File: src/rtl/p16_uart_tx.sv
// p16_uart_tx: 8N1 UART transmitter fed by a small byte FIFO; define P16_UART_TX_PARITY_EN for 8E1 framing
module p16_uart_tx #(
  parameter int CLK_FREQ = 250000,
  parameter int BAUD     = 9600,
  parameter int DEPTH    = 4
) (
  input  logic                     i_clk,
  input  logic                     i_rst_n,
  input  logic [7:0]               i_data,
  input  logic                     i_valid,
  output logic                     o_ready,
  output logic                     o_tx,
  output logic                     o_busy,
  output logic [$clog2(DEPTH):0]   o_count
);
  localparam int CPB = CLK_FREQ / BAUD;
  localparam int AW  = $clog2(DEPTH);
  localparam int CW  = AW + 1;
  localparam int BW  = CPB > 1 ? $clog2(CPB) : 1;
  localparam logic [BW-1:0] RELOAD = BW'(CPB - 1);
  typedef enum logic [2:0] {
    IDLE,
    START,
    DATA,
`ifdef P16_UART_TX_PARITY_EN
    PARITY,
`endif
    STOP
  } state_t;
  logic [7:0]    mem [DEPTH];
  logic [AW:0]   wr_ptr, rd_ptr, wr_nxt, rd_nxt;
  state_t        state;
  logic [BW-1:0] baud;
  logic [2:0]    idx;
  logic [7:0]    sh;
  logic [7:0]    head;
  logic          empty, push, pop, tick;
`ifdef P16_UART_TX_PARITY_EN
  logic          par;
`endif
  assign o_count = wr_ptr - rd_ptr;
  assign empty   = o_count == '0;
  assign push    = i_valid && o_ready;
  assign tick    = baud == '0;
  assign pop     = !empty && (state == IDLE || (state == STOP && tick));
  assign head    = mem[rd_ptr[AW-1:0]];
  assign wr_nxt  = wr_ptr + CW'(push);
  assign rd_nxt  = rd_ptr + CW'(pop);
  // FIFO storage; contents need no reset since the pointers define validity
  always_ff @(posedge i_clk)
    if (push) mem[wr_ptr[AW-1:0]] <= i_data;
  // FIFO pointers and registered not-full flag computed from next-state occupancy
  always_ff @(posedge i_clk or negedge i_rst_n)
    if (!i_rst_n) begin
      wr_ptr  <= '0;
      rd_ptr  <= '0;
      o_ready <= 1'b1;
    end else begin
      wr_ptr  <= wr_nxt;
      rd_ptr  <= rd_nxt;
      o_ready <= (wr_nxt - rd_nxt) != CW'(DEPTH);
    end
  // Frame FSM; a pop (from IDLE or at the end of STOP) always starts a new START bit
  always_ff @(posedge i_clk or negedge i_rst_n)
    if (!i_rst_n) begin
      state  <= IDLE;
      o_tx   <= 1'b1;
      o_busy <= 1'b0;
      baud   <= '0;
      idx    <= '0;
      sh     <= '0;
`ifdef P16_UART_TX_PARITY_EN
      par    <= 1'b0;
`endif
    end else if (pop) begin
      sh     <= head;
      o_tx   <= 1'b0;
      baud   <= RELOAD;
      o_busy <= 1'b1;
      state  <= START;
`ifdef P16_UART_TX_PARITY_EN
      par    <= ^head;
`endif
    end else begin
      case (state)
        IDLE: o_tx <= 1'b1;
        START:
          if (tick) begin
            o_tx  <= sh[0];
            idx   <= '0;
            baud  <= RELOAD;
            state <= DATA;
          end else baud <= baud - 1'b1;
        DATA:
          if (!tick) baud <= baud - 1'b1;
          else begin
            baud <= RELOAD;
            if (idx != 3'd7) begin
              sh   <= sh >> 1;
              o_tx <= sh[1];
              idx  <= idx + 1'b1;
            end else begin
`ifdef P16_UART_TX_PARITY_EN
              o_tx  <= par;
              state <= PARITY;
`else
              o_tx  <= 1'b1;
              state <= STOP;
`endif
            end
          end
`ifdef P16_UART_TX_PARITY_EN
        PARITY:
          if (tick) begin
            o_tx  <= 1'b1;
            baud  <= RELOAD;
            state <= STOP;
          end else baud <= baud - 1'b1;
`endif
        STOP:
          if (tick) begin
            state  <= IDLE;
            o_busy <= 1'b0;
          end else baud <= baud - 1'b1;
        default: state <= IDLE;
      endcase
    end
endmodule

File: config.mk
export PLATFORM = ihp-sg13g2
export DESIGN_NAME = p16_uart_tx
export DESIGN_NICKNAME = d
export VERILOG_FILES = /design/src/rtl/p16_uart_tx.sv
export SDC_FILE = /design/constraint.sdc
export NUM_CORES = 1
export LEC_CHECK = 0
export ABC_AREA = 0
export BUFFER_PORTS_ARGS = -buffer_cell sg13g2_buf_1
export CAP_MARGIN = 25
export CORE_MARGIN = 20
export CORE_UTILIZATION = 64
export DETAILED_ROUTE_END_ITERATION = 8
export PLACE_DENSITY_LB_ADDON = 0.25
export SYNTH_ARGS = -nofsm -noshare
export SYNTH_HDL_FRONTEND = slang
export SYNTH_SLANG_ARGS = --single-unit
File: constraint.sdc
create_clock -name i_clk -period 2.1 [get_ports i_clk]
set_input_delay 0.315 -clock i_clk [delete_from_list [all_inputs] [get_ports i_clk]]
set_output_delay 0.315 -clock i_clk [all_outputs]
set_load 0.05 [all_outputs]
==> summary.md, run 1 <==
| Metric | Value |
|---|---|
| Tap cell count | 0 |
| CTS tree | built |
| Share of cells above drive strength 1 | 6.73% |
| Drt pass-1 iters | 4 |
| Routed WL per cell | around 24 um |
| Clk pin slew, worst setup/hold paths | 0.03 ns |
| Critical path depth | 5 |
| Max-fanout violation count | 1 |
| Clock share of power | 18.7% |
| TritonCTS Buffers | 17 |
| Fmax | 601 MHz |
| Synth cell types | 35 |
| Pleak | around 150 nW |
| First-pass GRT wire length | 13400 um |
| Initial antenna violation count | 0 |
| Worst-Margin Slew | approximately 0.33 ns |
| Commonest non-fill, non-tap cell in the layout | dfrbpq_1 |
| Post-Syn Area | 0.00543 sq mm |
| CP Cell Sequence | buf_1 -> nor2b_1 -> o21ai_1 -> xnor2_1 -> buf_1 |
| Critical path arrival | ~1.4 ns |
| Area added between synthesis and finish | 13.8% |
| CP dominant cell by count | buf_1 |
| Fin util | 77.5% |
| Startpoint types | flop |
| Flop2flop setup slack | approximately 0.44 ns |
| Syn_area_per_cell | approximately 20 sq um |
| CP max stage delay | 0.23 ns |
| Crit Reg-Reg Startpoint | baud[0]$_DFFE_PN0P_ |
| Failing checks | max-fanout violations |
| Int Power | 3.49 mW |
| Initial Util | 68.1% |
| IO Pins | 17 |
| DR iter-0 viols | between 150 and 200 |
| Critical-path maximum fanout | 8 |
| Synthesized netlist cell count | 268 |
| GRT overflow | 0 |
| Hpwl dp | 5910 um |
| RePlAce Congestion | 0.473 |
| GR Util All Layers | 6.95% |
| Crit. Startpoint | rd_ptr[0]$_DFF_PN0_ |
| Clock Path Buffers | 2 |
| # rows | 23 |
| Reg area | 0.00289 sq mm |
| Slowest CP cell | buf_1 |
| Min Tclk post-route | 1.66 ns |
| Worst hold path class | input port to flop |
| I/O Buffers | 16 |
| Die width | 132 um |
| Crit Path Class | flop to output pin |
| Comb pwr share | 31.1% |
| Required time of the critical path | 1.78 ns |
| Reg2reg end | sh[4]$_DFFE_PN0P_ |
| Vias in the first global route | 2200 |
| Most frequent cells in the layout | dfrbpq_1, buf_1, mux2_1, tiehi, o21ai_1 |
| Fin nets | 350 |
| Die area | between 0.015 and 0.02 sq mm |
| # fillers | 316 |
| Worst setup path endpoint | o_count[2] |
| Post_cts resized | 0 |
| Postcts setup bufs | 0 |
| Drt total wl | 8180 um |
| RSZ-0062 raised after global routing | false |
| Core Footprint | 0.00797 sq mm |
| Warnings, synthesis | 1 |
| Clock Latency Late Sink | about 0.32 ns |
| H-Tree Depth | 4 |
| Seq cells post-synth | 59 |
| Kind of end point of the critical path | output pin |
| R2R depth | 7 |
| CTS Sinks | 59 |
| Delay-heaviest family, CP | buffers and inverters |
| Diode count | 0 |
| Hold_buf cts | 0 |
| Post-route DRC | 0 |
| Setup TNS | 0 ns |
| Hold violation total from the final report | 0 |
| Vias | approximately 2100 |
| Peak supply drop | about 4900 uV |
| Status | finished with violations |
| Worst Skew | 0.00274 ns |
| Final worst path period share | between 70% and 80% |
| Area of the multi-input gates | 0.00231 sq mm |
| Register area share after synthesis | 53.3% |
| Via density | 6.21 |
| Slew HR | 86.7% |
| Hold Path Depth | 2 |
| Chip height | approximately 130 um |
| Sw Pwr | about 1.3 mW |
| Final ANT Viol Nets | 0 |
| Power Dens Cells | 780 mW/mm^2 |
| Clk root buf | buf_4 |
| Final hold slack | 0.217 ns |
| Sw Share | between 20% and 30% |
| Setup violations, final | 0 |
| Worst Path Buf+Inv | 2 |
| Max-slew violation count | 0 |
| Sequential cell fraction of total power | 50.2% |
| Largest net degree at the start of global routing | 17 |
| Number of max-cap violations | 0 |
-- synthesized netlist by cell type (all sizes together) --
library cell | instances | area, sq um
buf | 15 | 154
nand2b | 2 | 18.1
or3 | 1 | 12.7
and4 | 1 | 14.5
nand2 | 19 | 142
inv | 11 | 59.9
xor2 | 6 | 87.1
mux2 | 32 | 581
xnor2 | 8 | 116
or2 | 2 | 18.1
a21o | 3 | 38.1
dfrbpq | 59 | 2890
o21ai | 24 | 218
and2 | 12 | 109
a21oi | 14 | 132
a221oi | 3 | 43.5
nor2 | 13 | 94.3
and3 | 2 | 25.4
nor2b | 8 | 76.2
nor4 | 7 | 98.0
nand3b | 2 | 25.4
or4 | 1 | 14.5
mux4 | 8 | 305
nor3 | 4 | 43.5
tiehi | 1 | 7.26
nand3 | 4 | 36.3
a22oi | 6 | 65.1
-- through the flow --
step	area [sq um]	instances	worst slack, ns	power, mW
floorplan	5650	299	0.533	3.62
global placement	5760	320	0.559	3.89
detailed placement	5760	320	0.473	3.93
CTS	6180	342	0.425	4.84
global route	6180	342	0.326	5.05
finish	6180	342	0.437	4.82
-- worst min-delay path by stage --
stage | start | to | slack, ns
after floorplan | sh[2]$_DFFE_PN0P_ | sh[2]$_DFFE_PN0P_ | 0.26
after global placement | sh[2]$_DFFE_PN0P_ | sh[2]$_DFFE_PN0P_ | 0.27
after detailed placement | sh[6]$_DFFE_PN0P_ | sh[6]$_DFFE_PN0P_ | 0.28
after CTS | i_data[0] | mem[3][0]$_DFFE_PP_ | 0.21
after global routing | i_data[3] | mem[3][3]$_DFFE_PP_ | 0.20
final | i_data[0] | mem[3][0]$_DFFE_PP_ | 0.22
-- routing by layer --
metal / up-vias / GRT usage [%] / routed length [um]
Metal3: 48 / 9.91 / 3360
Metal2: 957 / 18.6 / 4600
Metal1: 1118 / - / -
Metal5: - / 0 / 0
Metal4: 0 / 0.432 / 226
-- layout make-up --
| cell class | count | area share [%] |
|---|---|---|
| tie | 32 | 3.76 |
| sequential | 59 | 46.8 |
| multi-input combinational | 182 | 37.5 |
| clock inverter | 5 | 0.441 |
| inverter | 11 | 0.969 |
| clock buffer | 17 | 6.35 |
| timing repair buffer | 36 | 4.23 |
-- worst register-to-register path, stage delays in order (launching register included) --
cell      delay [ns]
dfrbpq_1        0.23
or4_1           0.31
o21ai_1         0.30
and2_1          0.24
buf_1           0.20
and2_1          0.13
a21oi_1         0.04
o21ai_1         0.09
-- power by group through the flow --
stage          clock network, mW  registers, mW  logic (mW)
2_1_floorplan                  0           2.34        1.27
3_3_place_gp                   0           2.42        1.47
3_5_place_dp                   0           2.44        1.49
4_1_cts                    0.911           2.42        1.51
5_1_grt                    0.955           2.46        1.64
6_report                   0.900           2.42        1.50
-- logic make-up (layout without fill, tap and decap cells) --
| kind of cell | Yosys count | after routing | synth area share, % |
|---|---|---|---|
| other | 1 | 32 | 0.134 |
| xor gates and xnor gates | 14 | 14 | 3.75 |
| AOI/OAI and AO/OA | 50 | 50 | 9.16 |
| buffers and inverters | 26 | 69 | 3.95 |
| and+or+nand+nor | 78 | 78 | 13.4 |
| muxes | 40 | 40 | 16.3 |
| DFF | 59 | 59 | 53.3 |
-- sequential cells by signal (all words and copies together), names as in the netlist --
| signal | cells |
|---|---|
| o_busy | 1 |
| rd_ptr | 3 |
| sh | 8 |
| o_tx | 1 |
| o_ready | 1 |
| baud | 5 |
| wr_ptr | 3 |
| idx | 3 |
| mem | 32 |
| state | 2 |
Note: power is estimated with default switching activity, not from simulation.
==> run 2, diff against run 1 <==
--- a/config.mk
+++ b/config.mk
@@ -9,7 +9,7 @@
 export BUFFER_PORTS_ARGS = -buffer_cell sg13g2_buf_1
 export CAP_MARGIN = 25
 export CORE_MARGIN = 20
-export CORE_UTILIZATION = 64
+export CORE_UTILIZATION = 54
 export DETAILED_ROUTE_END_ITERATION = 8
 export PLACE_DENSITY_LB_ADDON = 0.25
 export SYNTH_ARGS = -nofsm -noshare
==> constraint.sdc (replaced) <==
create_clock -name i_clk -period 1.5 [get_ports i_clk]
set_input_delay 0.225 -clock i_clk [delete_from_list [all_inputs] [get_ports i_clk]]
set_output_delay 0.225 -clock i_clk [all_outputs]
set_load 0.05 [all_outputs]
==> run 2 against run 1 <==
  * The run still ends with max-fanout violations unresolved
  * Via count decreased by 1.3%
  * Clock skew increased by 0.0013 ns
  * Critical path depth decreased by 1
  * Register-to-register slack got worse by 0.31 ns
  * Global-route usage decreased by 0.86 points
  * Setup slack got worse by 0.33 ns
  * Cell count increased by 2.9%
  * Non-clock buffer count increased by 10
  * Sequential cell count unchanged
  * Critical path type unchanged
==> summary.md, run 2 (synthesis gave the netlist of run 1 again) <==
| Metric | Value |
|---|---|
| Status | finished with violations |
| Failing checks | max-fanout violations |
| Required time of the critical path | ~1.3 ns |
| Slowest CP cell | dfrbpq_1 |
| Final ANT Viol Nets | 0 |
| Startpoint types | flop |
| Routed WL per cell | 23.2 um |
| Hold violation total from the final report | 0 |
| Diode count | 0 |
| # rows | 25 |
| DR iter-0 viols | 116 |
| Final worst path period share | roughly 93% |
| Wl on Metal2 | 4440 um |
| Setup TNS | 0 ns |
| Min Tclk post-route | 1.39 ns |
| Vias in the first global route | 2062 |
| Pleak | 235 nW |
| Tap cell count | 0 |
| Slew HR | 87.1% |
| Worst Skew | 0.00408 ns |
| GR Util All Layers | under 10% |
| Worst hold path class | input port to flop |
| Share of cells above drive strength 1 | between 9 and 10% |
| CTS Sinks | a little under 60 |
| Vias | 2095 |
| Crit Path Class | flop to output pin |
| Flop2flop setup slack | 0.13 ns |
| CTS tree | built |
| Initial Util | 57.5% |
| CP Cell Sequence | xor2_1 -> buf_1 -> xor2_1 -> buf_8 |
| Kind of end point of the critical path | output pin |
| Power Dens Cells | 1110 mW/mm^2 |
| Chip height | 140 um |
| Clock Latency Late Sink | 0.33 ns |
| Peak supply drop | about 7000 uV |
| Max-slew violation count | 0 |
| Critical-path maximum fanout | 5 |
| Clock Path Buffers | 2 |
| Clk root buf | buf_4 |
| Most frequent cells in the layout | dfrbpq_1, buf_1, mux2_1, tiehi, o21ai_1 |
| Hpwl dp | approximately 6100 um |
| Worst setup slack after layout | 0.105 ns |
| First-pass GRT wire length | 13000 um |
| IO Pins | 17 |
| Crit. Startpoint | wr_ptr[1]$_DFF_PN0_ |
| TritonCTS Buffers | 17 |
| Fmax | 717 MHz |
| Pre-CTS WS | 0.145 ns |
| Final hold slack | 0.125 ns |
| CP max stage delay | around 0.23 ns |
| Initial antenna violation count | 0 |
| Crit Reg-Reg Startpoint | baud[0]$_DFFE_PN0P_ |
| Post-route DRC | 0 |
| Worst setup path endpoint | o_count[1] |
| Final Instance Count excl. Fillers | 352 |
| Worst-Margin Slew | 0.325 ns |
| Metal3 WL post-DR | 3540 um |
| Clk pin slew, worst setup/hold paths | 0.03 ns |
| Reg2reg end | state[0]$_DFFE_PN0P_ |
| Die width | about 140 um |
| Commonest non-fill, non-tap cell in the layout | dfrbpq_1 |
| GRT overflow | 0 |
| Critical path depth | 4 |
| Number of flip-flops under the largest register name | 32 |
| Number of max-cap violations | 0 |
| Largest net degree at the start of global routing | 17 |
| Area added between synthesis and finish | 16.3% |
| Max-fanout violation count | 1 |
| Via density | 5.95 |
| RePlAce Congestion | roughly 0.47 |
| R2R depth | 8 |
| Worst Path Buf+Inv | 2 |
| Fin nets | 360 |
| H-Tree Depth | 4 |
| I/O Buffers | 16 |
| Drt pass-1 iters | 4 |
| Drt total wl | 8180 um |
| Critical path arrival | 1.17 ns |
| RSZ-0062 raised after global routing | false |
| Die area | between 0.015 and 0.02 sq mm |
| Core Footprint | roughly 0.0094 sq mm |
| Setup violations, final | 0 |
| Delay-heaviest family, CP | XOR/XNOR gates |
| Placed Cells | 330 |
| CP dominant cell by count | xor2_1 |
| Metal4 WL | 204 um |
| Overall power | around 7 mW |
-- run 2: cell types whose count changed in the layout (fill, tap and decap cells not counted), sizes merged --
| cell | delta |
|---|---|
| buf | +10 |
-- run 2: worst min-delay path by stage --
stage,cells after the start,start,end,slack (ns)
2_1_floorplan,2,sh[2]$_DFFE_PN0P_,sh[2]$_DFFE_PN0P_,0.26
4_1_cts,2,i_data[1],mem[2][1]$_DFFE_PP_,0.11
5_1_grt,2,i_data[1],mem[1][1]$_DFFE_PP_,0.1
6_report,2,i_data[3],mem[1][3]$_DFFE_PP_,0.12
3_3_place_gp,2,sh[5]$_DFFE_PN0P_,sh[5]$_DFFE_PN0P_,0.27
3_5_place_dp,1,wr_ptr[2]$_DFF_PN0_,wr_ptr[2]$_DFF_PN0_,0.28
-- run 2: timing repair --
| action | CTS | global route |
|---|---|---|
| hold endpoints to repair | 0 | 0 |
| endpoints found under the setup margin | 0 | 2 |
| hold buffers | 0 | 0 |
| setup buffers | 0 | 0 |
| resized for setup | 0 | 2 |
-- run 2: metrics by stage --
stage / util (%) / instance area (sq um)
floorplan: - / 5690
global placement: 62.4 / 5890
detailed placement: 62.4 / 5890
CTS: 66.8 / 6310
global route: 66.9 / 6310
finish: 66.9 / 6310
-- run 2: layer usage --
layer | share of wire [%] | global-route usage [%]
Metal5 | 0 | 0
Metal4 | 2.5 | 0
Metal3 | 43 | 9.31
Metal2 | 54 | 15.9
-- run 2: layout make-up --
type	instances	area (sq um)
Multi-Input combinational cell	182	2320
Sequential cell	59	2890
Inverter	11	59.9
Fill cell	455	3120
Clock buffer	17	392
Tie cell	32	232
Timing Repair Buffer	46	392
Clock inverter	5	27.2
-- run 2: where the power goes --
group / switching (mW) / total, mW / internal, mW
logic: 1.18 / 2.39 / 1.22
registers: 0.280 / 3.36 / 3.08
clock network: 0.441 / 1.25 / 0.811
total: 1.90 / 7.01 / 5.11
==> run 3, diff against run 2 <==
--- a/config.mk
+++ b/config.mk
@@ -5,7 +5,7 @@
 export SDC_FILE = /design/constraint.sdc
 export NUM_CORES = 1
 export LEC_CHECK = 0
-export ABC_AREA = 0
+export ABC_AREA = 1
 export BUFFER_PORTS_ARGS = -buffer_cell sg13g2_buf_1
 export CAP_MARGIN = 25
 export CORE_MARGIN = 20
==> run 3 against run 2 <==
  * The flow still finishes with violations (max-fanout violations)
  * Largest power group unchanged
  * Critical endpoint is now sh[4]$_DFFE_PN0P_
  * Wire length increased by 0.44%
  * Final area decreased by 2.6%
  * Die area decreased by 0.86%
==> summary.md, run 3 <==
| Metric | Value |
|---|---|
| Max-slew violation count | 0 |
| Setup TNS | 0 ns |
| Synth cell types | 27 |
| CTS tree | built |
| Final ANT Viol Nets | 0 |
| IO Pins | 17 |
| Core Footprint | 0.00939 sq mm |
| Number of max-cap violations | 0 |
| Crit Path Class | flop to flop |
| Critical-path maximum fanout | 8 |
| CP Cell Sequence | nor2_2 -> inv_1 -> nand2_1 -> nor2_2 -> nand3_1 -> nand2_2 -> buf_1 -> nor2_1 -> a21oi_1 -> nand2_1 -> o21ai_1 |
| Worst Skew | around 0.0032 ns |
| Register area share after synthesis | 53.9% |
| Pleak | ~230 nW |
| DR iter-0 viols | 104 |
| Commonest non-fill, non-tap cell in the layout | nand2_1 |
| Clk root buf | buf_4 |
| Setup violations, final | 0 |
| Status | finished with violations |
| Most used DFF post-synth | dfrbpq_1 |
| Peak supply drop | 11600 uV |
| CP max stage delay | 0.27 ns |
| Metal3 WL post-DR | 3510 um |
| Fin nets | 436 |
| GRT overflow | 0 |
| Largest net degree at the start of global routing | 17 |
| Slowest CP cell | dfrbpq_1 |
| H-Tree Depth | 4 |
| Fmax | 717 MHz |
| Most frequent cells in the layout | nand2_1, dfrbpq_1, o21ai_1 |
| Metal4 WL | 172 um |
| Final worst path period share | between 90 and 100% |
| Tap cell count | 0 |
| Slew HR | between 90% and 100% |
| Power Dens Cells | 1100 mW/mm^2 |
| Pre-CTS WS | 0.0411 ns |
| Top sig layer | Metal4 |
| Worst setup slack after layout | around 0.11 ns |
| Hpwl dp | 6210 um |
| Delay-heaviest family, CP | simple AND/OR/NAND/NOR gates |
| Post-route DRC | 0 |
| Leading area contributor after synthesis | dfrbpq_1 |
| Max-fanout violation count | 1 |
| Seq cells post-synth | slightly below 60 |
| Syn_area_per_cell | 15.4 sq um |
| Initial antenna violation count | 0 |
| Routed WL per cell | approximately 19 um |
| RSZ-0062 raised after global routing | false |
| First-pass GRT wire length | 13400 um |
| Initial Util | 57.1% |
| # rows | 25 |
| Fin util | 65.5% |
| RePlAce Congestion | 0.474 |
| Chip height | around 140 um |
| Clock Latency Late Sink | ~0.33 ns |
| Critical path arrival | 1.60 ns |
| Required time of the critical path | about 1.7 ns |
| Failing checks | max-fanout violations |
| Share of cells above drive strength 1 | between 8 and 9% |
| Clk pin slew, worst setup/hold paths | 0.03 ns |
| Die width | approximately 140 um |
| Die area | 0.0195 sq mm |
| Top post-synthesis cells by count | nand2_1, dfrbpq_1, o21ai_1 |
| Warnings, synthesis | 1 |
| Drt pass-1 iters | 4 |
| TritonCTS Buffers | 17 |
| Yosys top cell area share | 53.9% |
| Kind of end point of the critical path | flop |
| Synthesized netlist cell count | about 350 |
| Area added between synthesis and finish | 14.7% |
| Via density | 5.57 |
| Top area cells in the synthesized netlist | dfrbpq_1, nand2_1, o21ai_1, a21oi_1, inv_1 |
| Vias | 2385 |
| Worst hold path class | input port to flop |
| Drt total wl | 8220 um |
| CTS Sinks | slightly below 60 |
| Hold violation total from the final report | 0 |
| Diode count | 0 |
| Count leader, synth | nand2_1 |
| I/O Buffers | 16 |
| Clock Path Buffers | 2 |
| Min Tclk post-route | 1.39 ns |
| GR Util All Layers | under 10% |
| Overall power | 6.77 mW |
| Worst Path Buf+Inv | 2 |
| Number of flip-flops under the largest register name | 32 |
| Wl on Metal2 | 4530 um |
| Post-Syn Area | 0.00536 sq mm |
| Startpoint types | flop |
| Worst-Margin Slew | roughly 0.25 ns |
| Vias in the first global route | between 2000 and 2500 |
## run 3: cell count changes in the layout (fill, tap and decap cells not counted), moves of 8 or more
cell     change
a21oi_1     +21
and2_1      -11
inv_1       +30
mux2_1      -32
mux4_1       -8
nand2_1     +53
nor2_1      +14
o21ai_1     +24
## run 3: worst reg2reg max path, stage by stage, from the launching register on
cell and delay (ns):
dfrbpq_1 0.27, nor2_2 0.08, inv_1 0.05, nand2_1 0.09, nor2_2 0.06, nand3_1 0.13, nand2_2 0.11, buf_1 0.20
nor2_1 0.07, a21oi_1 0.09, nand2_1 0.07, o21ai_1 0.04
## run 3: cell families after synthesis
kind of cell              after synthesis  synth area share (%)
AOI/OAI and AO/OA                      94                  16.3
xor gates and xnor gates                9                  2.44
buffers and inverters                  59                  8.50
DFF                                    59                  53.9
other                                   1                 0.135
and+or+nand+nor                       125                  18.7
## run 3: layout make-up
| class | instances | area [sq um] |
|---|---|---|
| Clock buffer | 17 | 392 |
| Clock inverter | 5 | 27.2 |
| Fill cell | 479 | 3240 |
| Inverter | 44 | 270 |
| Multi-Input combinational cell | 228 | 2010 |
| Sequential cell | 59 | 2890 |
| Tie cell | 32 | 232 |
| Timing Repair Buffer | 43 | 327 |
## run 3: power by group
group / switching (mW) / internal (mW) / total [mW]
sequential: 0.264 / 3.08 / 3.35
combinational: 1.40 / 0.772 / 2.18
clock: 0.434 / 0.812 / 1.25
## run 3: timing repair
action	4_1_cts	5_1_grt
endpoints found under the setup margin	0	9
hold buffers	0	0
setup buffers	0	1
resized for setup	0	7
## run 3: worst paths after layout
| check | to | cells past startpoint | from | slack, ns |
|---|---|---|---|---|
| worst min-delay path | mem[3][7]$_DFFE_PP_ | 3 | i_data[7] | 0.08 |
| min in group asynchronous | state[0]$_DFFE_PN0P_ | 1 | i_rst_n | 0.15 |
| worst max register to register | sh[4]$_DFFE_PN0P_ | 11 | rd_ptr[1]$_DFF_PN0_ | 0.11 |
| worst max-delay path | sh[4]$_DFFE_PN0P_ | 11 | rd_ptr[1]$_DFF_PN0_ | 0.11 |
| max in group asynchronous | wr_ptr[0]$_DFF_PN0_ | 2 | i_rst_n | 1.03 |
| worst min register to register | mem[0][3]$_DFFE_PP_ | 2 | mem[0][3]$_DFFE_PP_ | 0.29 |
## run 3: per-layer routing
layer | track usage (%) | vias up
Metal3 | 9.15 | 40
Metal1 | - | 1296
Metal4 | 0 | 0
Metal5 | 0 | -
Metal2 | 16.4 | 1049
## run 3: per-stage QoR
stage / instances / hold WS (ns) / area, sq um
2_1_floorplan: 378 / 0.268 / 5580
4_1_cts: 427 / 0.0661 / 6120
3_5_place_dp: 405 / 0.282 / 5700
6_report: 428 / 0.0754 / 6150
3_3_place_gp: 405 / 0.280 / 5700
5_1_grt: 428 / 0.0480 / 6150
